$ cat src/rtl/msb_serializer_pkg.sv
// Shared types and constants for the MSB-first word serializer.
package msb_serializer_pkg;

   localparam int unsigned SER_W_DEFAULT = 8;

   typedef enum logic {
      IDLE  = 1'b0,
      SHIFT = 1'b1
   } state_t;

endpackage

$ cat src/rtl/msb_serializer.sv
// MSB-first serializer feeding a bit-serial downstream checker via ser_din/ser_rstn.
// Define SER_LEN_EN to add the in_len port (per-word length, 0 or >W means W).
module msb_serializer
   import msb_serializer_pkg::*;
#(
   parameter int unsigned W = SER_W_DEFAULT
) (
   input  logic                   clk,
   input  logic                   resetn,
   input  logic                   in_valid,
   output logic                   in_ready,
   input  logic [W-1:0]           in_data,
`ifdef SER_LEN_EN
   input  logic [$clog2(W+1)-1:0] in_len,
`endif
   output logic                   ser_din,
   output logic                   ser_rstn,
   output logic                   word_done
);

   localparam int unsigned CW = $clog2(W+1);

   state_t        state_q, state_d;
   logic [W-1:0]  sh_q, sh_d;
   logic [CW-1:0] cnt_q, cnt_d;
   logic          done_q, done_d;
   logic [CW-1:0] len_eff_c;

`ifdef SER_LEN_EN
   always_comb begin
      len_eff_c = in_len;
      if (in_len == '0 || 32'(in_len) > W) len_eff_c = CW'(W);
   end
`else
   assign len_eff_c = CW'(W);
`endif

   // Word is left-aligned on load so bit L-1 leaves first and zeros fill behind,
   // leaving the register clear (ser_din=0) once the last bit has gone out.
   always_comb begin
      state_d = state_q;
      sh_d    = sh_q;
      cnt_d   = cnt_q;
      done_d  = 1'b0;
      case (state_q)
         IDLE: begin
            if (in_valid) begin
               state_d = SHIFT;
               sh_d    = in_data << (CW'(W) - len_eff_c);
               cnt_d   = len_eff_c;
            end
         end
         SHIFT: begin
            sh_d  = {sh_q[W-2:0], 1'b0};
            cnt_d = cnt_q - CW'(1);
            if (cnt_q == CW'(1)) begin
               state_d = IDLE;
               done_d  = 1'b1;
            end
         end
      endcase
   end

   always_ff @(posedge clk) begin
      if (!resetn) begin
         state_q <= IDLE;
         sh_q    <= '0;
         cnt_q   <= '0;
         done_q  <= 1'b0;
      end else begin
         state_q <= state_d;
         sh_q    <= sh_d;
         cnt_q   <= cnt_d;
         done_q  <= done_d;
      end
   end

   // Downstream is held in clear whenever no data bit is on ser_din.
   assign in_ready  = (state_q == IDLE);
   assign ser_rstn  = (state_q == SHIFT);
   assign ser_din   = sh_q[W-1];
   assign word_done = done_q;

endmodule

$ cat config.mk
export PLATFORM = asap7
export DESIGN_NAME = msb_serializer
export DESIGN_NICKNAME = d
export VERILOG_FILES = /design/src/rtl/msb_serializer_pkg.sv /design/src/rtl/msb_serializer.sv
export SDC_FILE = /design/constraint.sdc
export NUM_CORES = 1
export LEC_CHECK = 0
export ABC_AREA = 1
export BUFFER_PORTS_ARGS = -buffer_cell BUFx2_ASAP7_75t_R
export CORE_MARGIN = 0.75
export CORE_UTILIZATION = 45
export CORNER = BC
export CTS_BUF_LIST = BUFx4_ASAP7_75t_R
export DETAILED_ROUTE_END_ITERATION = 8
export HOLD_SLACK_MARGIN = 6.0
export PLACE_DENSITY_LB_ADDON = 0.1
export SLEW_MARGIN = 30
export SYNTH_ARGS = -nofsm -noshare
export SYNTH_HDL_FRONTEND = slang
export SYNTH_SLANG_ARGS = --single-unit
$ cat constraint.sdc
# times in ps, capacitances in fF
create_clock -name clk -period 140 [get_ports clk]
set_input_delay 0 -clock clk [delete_from_list [all_inputs] [get_ports clk]]
set_output_delay 0 -clock clk [all_outputs]
set_load 5 [all_outputs]
==> impl_metrics.ini, run 1 <==
[status]
status = complete, no violations

[sta]
timing.final.crit_share_pct = 96.8
relSlewSlack_pct = 84.2
slew_viol_final = 0
rsz0062_at_grt = false
tns_ps = 0
holdWs_ps = 10.1
max_slew.worst_pin.slew_ps = 50.5
fmax_mhz = 7380
finClkSkew_ps = 1.61
hold_violations = 0
period_needed_ps = 136
layout_setup_ws_ps = 4.44
setup_violations = 0

[yosys]
syn-instance-count = 87
yosysWarnings = 1
synth_fp_nets = 98
synth_cell_types = 17
yosysSeqAreaShare_pct = 36.7
ys_ff_latch = 14
synth.cell_area_sq_um = 11.1
avgSynthCellArea_sq_um = 0.128

[route]
route.m4.wl_um = 8
wl_m3_um = 95
wl_m2_um = 80
vias = 833
viasPerCell = 4.96
drc = 0
first_pass_iters = 2
routed_wl_um = 191
wl_per_cell_um = 1.14
postRouteAntennaNets = 0
first_iter_violations = 9

[layout]
final_area_sq_um = 15.4
final.fill_count = 140
antenna_cells = 0
fin_nets = 144
area_growth_pct = 38.4
fin_cells = 168
seq_area_sq_um = 4.10
multiInputGateArea_sq_um = 5.99
drive_above_1_share_pct = 52.3
fin_util_pct = 64.5

[clocking]
htreeDepth = 1
cts_max_path_buffers = 2
cts-root-buf = BUFx4
cts_tree = built
clk_pin_slew_ps = 14
clk_latency_ps = 38
cts_resized = 0
numCtsBuffers = 3
clkSinkCount = 14

[die]
die_area_sq_um = 41.9
initial_core_util_pct = 46.6
die_h_um = 6.47
fp.coreArea_sq_um = 23.9
die_width_um = 6.47
rows = 18
io_pins = 15

[placed_design]
dpl-instance-area_sq_um = 12.9
port_buffers = 14
place_hpwl_um = 135
finalWeightedCongestion = 0.508
dp_cells = 136
post-place-ws_ps = 1.43

[flow_run]
max-cap-violations = 0

[critical_path]
max_stage_delay_ps = 50
crit_buf_inv = 3
startpoint_type = register
arrival_ps = 136
crit_chain = BUFx6f, INVx5, BUFx2
cp-end-kind = primary output
path_class = reg2out
crit_required_ps = 140
crit_fanout = 6
path_delay_family = flip-flops
slowest_stage = DFFHQNx2

[grt]
grt_max_degree = 14
grt_pass1_vias = 871
overflow = 0
grt_use_total_pct = 6.46
grt_first_pass_wirelength_um = 336

[pwr]
cellPowerDensity_nw_per_um2 = 25200
vdd_ir_drop_max_mv = 8.87
leakagePower_nw = 9.04
power.total_mw = 0.388

[min_path]
min_path_type = in2reg
sequential cells by signal, indices dropped and copies added, names as in the netlist:
| signal | flops |
|---|---|
| ser_rstn | 1 |
| word_done | 1 |
| cnt_q | 4 |
| sh_q | 8 |
cell usage in the layout, fill, tap and decap left out, drive strengths merged:
cell type and count:
NOR2 15, AOI21 12, AND4 1, OA21 2
INV 10, AND2 7, DFFHQN 14, OR2 6
AO21 2, AND3 1, OAI21 7, NAND2 8
BUF 47
repair_timing:
item                                    4_1_cts  5_1_grt
endpoints found under the setup margin        2        0
hold endpoints to repair                     12        0
hold buffers                                 25        0
setup buffers                                 3        0
cell type report:
class	count	share of cell area (%)
Clock inverter	1	0.379
Inverter	9	3.22
Multi-Input combinational cell	61	38.9
Timing Repair Buffer	44	22.1
Tap cell	36	6.82
Clock buffer	3	1.99
Sequential cell	14	26.6
metal layers:
metal,vias up,part of all wire [%],global-route usage [%]
M6,0,0,0
M7,-,0,0
M5,0,3.1,3.24
M3,27,50,13.4
M2,428,42,13.1
M4,14,4.2,1.81
M1,364,-,-
logic make-up (layout without fill, tap and decap cells):
| logic type | Yosys count | count (layout) | share of synthesized area [%] |
|---|---|---|---|
| buffers and inverters | 12 | 57 | 9.44 |
| flip-flops | 14 | 14 | 36.7 |
| AND/OR/NAND/NOR | 38 | 38 | 30.5 |
| AO/OA/AOI/OAI | 23 | 23 | 23.3 |
final timing paths:
path | startpoint | endpoint | slack [ps] | depth (start not counted)
worst max register to register | ser_rstn | cnt_q[3] | 5 | 7
worst min-delay path | in_data[0] | sh_q[0] | 10 | 5
worst min register to register | sh_q[3] | sh_q[4] | 48 | 3
worst max-delay path | ser_rstn | ser_rstn | 4 | 3
synth_stat cells (all sizes together):
master | count | share of area, %
AOI21 | 12 | 13
OAI21 | 7 | 7.3
AND3 | 1 | 0.79
BUF | 3 | 5.0
NAND2 | 8 | 6.8
OA21 | 2 | 1.8
DFFHQN | 14 | 37
INV | 9 | 4.5
AND2 | 7 | 5.5
AND4 | 1 | 0.92
AO21 | 2 | 1.6
OR2 | 6 | 4.7
NOR2 | 15 | 12
where the power goes:
| part | switching, mW | leakage (nW) | internal [mW] |
|---|---|---|---|
| clock | 0.0556 | 0.261 | 0.0537 |
| combinational | 0.0539 | 6.47 | 0.0505 |
| sequential | 0.00964 | 2.30 | 0.165 |
worst reg2reg max path, delay by kind of cell (launching register included):
kind	cells	stage delay (ps)
AO/OA/AOI/OAI	1	7
buffers and inverters	3	43
flip-flops	1	50
AND/OR/NAND/NOR	3	29
(Power assumes the default switching activity.)
==> inputs of run 2 (changes only) <==
SETUP_SLACK_MARGIN = 30.0   (was not set)
==> run 2 against run 1 <==
Effect of this change:
- cell count up 3.0%
- total power up 9.1%
- fmax up 2.3%
- highest routed layer unchanged
- largest cell class unchanged
- register-to-register slack better by 6 ps
- setup slack better by 3.1 ps
- hold slack worse by 1.8 ps
- sequential power about the same
- critical endpoint unchanged
- clock skew down 0.29 ps
- non-clock buffer count up 4
==> impl_metrics.ini, run 2 (synthesis results as in run 1) <==
[critical_path]
startpoint_type = register
crit_required_ps = 140
path_class = reg2out
crit_fanout = 5
cp-end-kind = primary output
arrival_ps = 132
cp-startpoint = ser_rstn
rr_startpoint = ser_rstn

[route]
first_iter_violations = 8
route.m4.wl_um = 13
postRouteAntennaNets = 0
routed_wl_um = 216
first_pass_iters = 2
wl_per_cell_um = 1.25
drc = 0
viasPerCell = 5.06
vias = 876
wl_m3_um = 113
wl_m2_um = 80

[sta]
setup_violations = 0
relSlewSlack_pct = 86.1
hold_violations = 0
layout_setup_ws_ps = 7.53
rsz0062_at_grt = true
timing.final.crit_share_pct = 94.6
finClkSkew_ps = 1.32
tns_ps = 0
max_slew.worst_pin.slew_ps = 44.3
holdWs_ps = 8.29
period_needed_ps = 132
slew_viol_final = 0
fmax_mhz = 7550

[layout]
drive_above_1_share_pct = 62.8
largestRegisters = sh_q (8), cnt_q (4)
fin_nets = 149
fin_cells = 173
area_growth_pct = 58.3
final.fill_count = 128
antenna_cells = 0
largest_reg_flops = 8
layout_common_cells = 35 x BUFx2, 13 x DFFHQNx1, 12 x AOI21x1
fin_util_pct = 73.7
final_area_sq_um = 17.6
final_common_cell = BUFx2
top_register = sh_q

[die]
die_width_um = 6.47
die_h_um = 6.47
die_area_sq_um = 41.9
rows = 18
io_pins = 15
fp.coreArea_sq_um = 23.9
initial_core_util_pct = 46.6

[pwr]
cellPowerDensity_nw_per_um2 = 24000
leakagePower_nw = 11.6
vdd_ir_drop_max_mv = 9.67
power.total_mw = 0.423

[min_path]
min_path_type = in2reg
worstHoldStart = in_valid

[placed_design]
dp_cells = 137
port_buffers = 14
post-place-ws_ps = 4.42
dpl-instance-area_sq_um = 13.2
finalWeightedCongestion = 0.479
place_hpwl_um = 126

[status]
status = complete, no violations

[clocking]
clkSinkCount = 14
clk_latency_ps = 37
htreeDepth = 1
numCtsBuffers = 3
cts_tree = built
cts_max_path_buffers = 2
cts-root-buf = BUFx4
clk_pin_slew_ps = 14

[grt]
overflow = 0
grt_first_pass_wirelength_um = 380
grt_max_degree = 11
grt_use_total_pct = 7.28
grt_pass1_vias = 935

[flow_run]
max-cap-violations = 0
-- run 2: per-layer routing --
metal | global-route usage (%) | up-vias | share of wire [%]
M7 | 0 | - | 0
M6 | 0 | 0 | 0
M5 | 2.82 | 0 | 3.7
M4 | 1.92 | 13 | 6.0
M3 | 16.6 | 33 | 52
M2 | 13.8 | 455 | 37
M1 | - | 375 | -
-- run 2: path summary, 6_finish.rpt --
path | to | slack, ps | cells past startpoint
max | ser_rstn | 8 | 3
min | sh_q[0] | 8 | 4
max reg2reg | sh_q[6] | 11 | 5
min reg2reg | sh_q[7] | 48 | 3
-- run 2: what timing repair did --
item,CTS,global route
hold buffers,23,0
setup endpoints to repair,15,16
gates cloned,2,0
gates resized for setup,29,2
hold endpoints to repair,12,0
pin swaps,14,7
setup buffers,7,0
-- run 2: cell type report --
type | count | area [sq um] | share of cell area (%)
Inverter | 9 | 0.525 | 2.98
Timing Repair Buffer | 48 | 4.51 | 25.6
Clock buffer | 3 | 0.306 | 1.74
Tap cell | 36 | 1.05 | 5.96
Sequential cell | 14 | 4.10 | 23.3
Clock inverter | 1 | 0.0583 | 0.331
Multi-Input combinational cell | 62 | 7.07 | 40.1
-- run 2: worst max-delay path: stages, from the launching register on --
cell and delay (ps):
DFFHQNx2 54, BUFx6f 19, INVx6 7, BUFx6f 14
-- run 2: report_power, final --
| part | internal (mW) | switching [mW] | leakage, nW |
|---|---|---|---|
| Clock | 0.0536 | 0.0545 | 0.261 |
| Sequential | 0.165 | 0.0117 | 2.30 |
| Combinational | 0.0723 | 0.0664 | 9.08 |
==> inputs of run 3 (changes only) <==
PLACE_DENSITY = 0.74   (was not set)
PLACE_DENSITY_LB_ADDON = not set   (was 0.1)
==> run 3 against run 2 <==
Effect of this change:
- setup slack improved by 5.0 ps
- total power decreased by 2.0%
- utilization decreased by 2.1 points
- critical path type unchanged
- largest cell class unchanged
==> impl_metrics.ini, run 3 (synthesis results as in run 1) <==
[sta]
setup_violations = 0
period_needed_ps = 127
rsz0062_at_grt = true
fmax_mhz = 7840
slew_viol_final = 0
max_slew.worst_pin.slew_ps = 43.3
relSlewSlack_pct = 86.5
layout_setup_ws_ps = 12.5
hold_violations = 0
tns_ps = 0
finClkSkew_ps = 1.36
timing.final.crit_share_pct = 91.1

[layout]
final_area_sq_um = 17.1
antenna_cells = 0
fin_cells = 170
largestRegisters = sh_q (8), cnt_q (4)
top_register = sh_q
area_growth_pct = 53.9
layout_common_cells = 35 x BUFx2, 13 x DFFHQNx1, 12 x AOI21x1
largest_reg_flops = 8
fin_nets = 146
final_common_cell = BUFx2
drive_above_1_share_pct = 61.9

[pwr]
p_switching_mw = 0.130
clkPwrFrac_pct = 25.9
vdd_ir_drop_max_mv = 12.0
leakagePower_nw = 11.0
cellPowerDensity_nw_per_um2 = 24200
netSwitchingFraction_pct = 31.4
seq_power_share_pct = 42.3
comb_power_share_pct = 31.8
intPower_mw = 0.285
power.total_mw = 0.415

[clocking]
htreeDepth = 1
clk_pin_slew_ps = 14
cts_tree = built
clkSinkCount = 14
clk_latency_ps = 37
cts-root-buf = BUFx4
cts_max_path_buffers = 2
numCtsBuffers = 3

[route]
wl_m2_um = 81
wl_per_cell_um = 1.25
wl_m3_um = 112
vias = 868
routed_wl_um = 212
first_pass_iters = 2
route.m4.wl_um = 12
postRouteAntennaNets = 0
first_iter_violations = 5
viasPerCell = 5.11
top_layer = M5
drc = 0

[critical_path]
arrival_ps = 127
cp-end-kind = primary output
path_class = reg2out
crit_required_ps = 140
reg2reg_slack_ps = 14
cp-startpoint = ser_rstn
rr_startpoint = ser_rstn
r2r_cells = 5
reg2reg_to = sh_q[3]
crit_fanout = 4
cp-endpoint = ser_rstn
startpoint_type = register

[grt]
grt_first_pass_wirelength_um = 376
grt_pass1_vias = 952
grt_use_total_pct = 7.08
grt_max_degree = 11
overflow = 0

[placed_design]
dp_cells = 137
post-place-ws_ps = 5.01
place_hpwl_um = 123
port_buffers = 14
dpl-instance-area_sq_um = 13.1
finalWeightedCongestion = 0.496

[min_path]
min_path_type = in2reg

[die]
initial_core_util_pct = 46.6
die_area_sq_um = 41.9
die_width_um = 6.47
rows = 18
die_h_um = 6.47
io_pins = 15
fp.coreArea_sq_um = 23.9

[flow_run]
max-cap-violations = 0

[status]
status = complete, no violations
## run 3: changes by cell type in the layout (fill, tap and decap cells not counted)
cell	change
AND2x2	+1
AND2x4	-1
BUFx6f	-3
## run 3: power groups by stage
stage | combinational (mW) | sequential, mW | clock [mW]
after global placement | 0.0852 | 0.180 | 0
after global routing | 0.137 | 0.176 | 0.113
after CTS | 0.125 | 0.174 | 0.107
final | 0.132 | 0.176 | 0.107
after detailed placement | 0.0857 | 0.180 | 0
after floorplan | 0.0745 | 0.179 | 0
## run 3: worst max-delay path, cell delays in order (launching register included)
cell,delay (ps)
DFFHQNx2,48
BUFx6f,19
INVx6,8
BUFx6f,14
## run 3: per-layer routing
layer  up-vias  track usage [%]
M4          13             2.42
M3          25             15.8
M6           0                0
M7           -                0
M1         369                -
M5           0             2.09
M2         461             13.9
## run 3: metrics by stage
stage                     utilization [%]  hold slack (ps)
after floorplan                         -           -0.934
after global placement               54.8             17.3
after detailed placement             54.8             17.7
after CTS                            69.5             7.37
after global routing                 71.7             8.18
final                                71.7             6.81
## run 3: layout make-up
type	instances	area, sq um
Multi-Input combinational cell	62	7.01
Fill cell	122	6.77
Sequential cell	14	4.10
Timing Repair Buffer	45	4.07
Tap cell	36	1.05
Inverter	9	0.525
Clock buffer	3	0.306
Clock inverter	1	0.0583
## run 3: what timing repair did
action	4_1_cts	5_1_grt
pin swaps	16	10
setup endpoints to repair	15	16
gates cloned	2	0
gates resized for setup	20	10
hold buffers	23	0
setup buffers	3	1
hold endpoints to repair	12	0
## run 3: worst min path at each step
| stage | startpoint | to | cells after the start |
|---|---|---|---|
| 2_1_floorplan | resetn | cnt_q[3] | 2 |
| 3_3_place_gp | in_data[4] | sh_q[4] | 3 |
| 3_5_place_dp | in_data[2] | sh_q[2] | 3 |
| 4_1_cts | in_valid | sh_q[0] | 4 |
| 5_1_grt | in_valid | sh_q[0] | 4 |
| 6_report | in_valid | sh_q[0] | 4 |
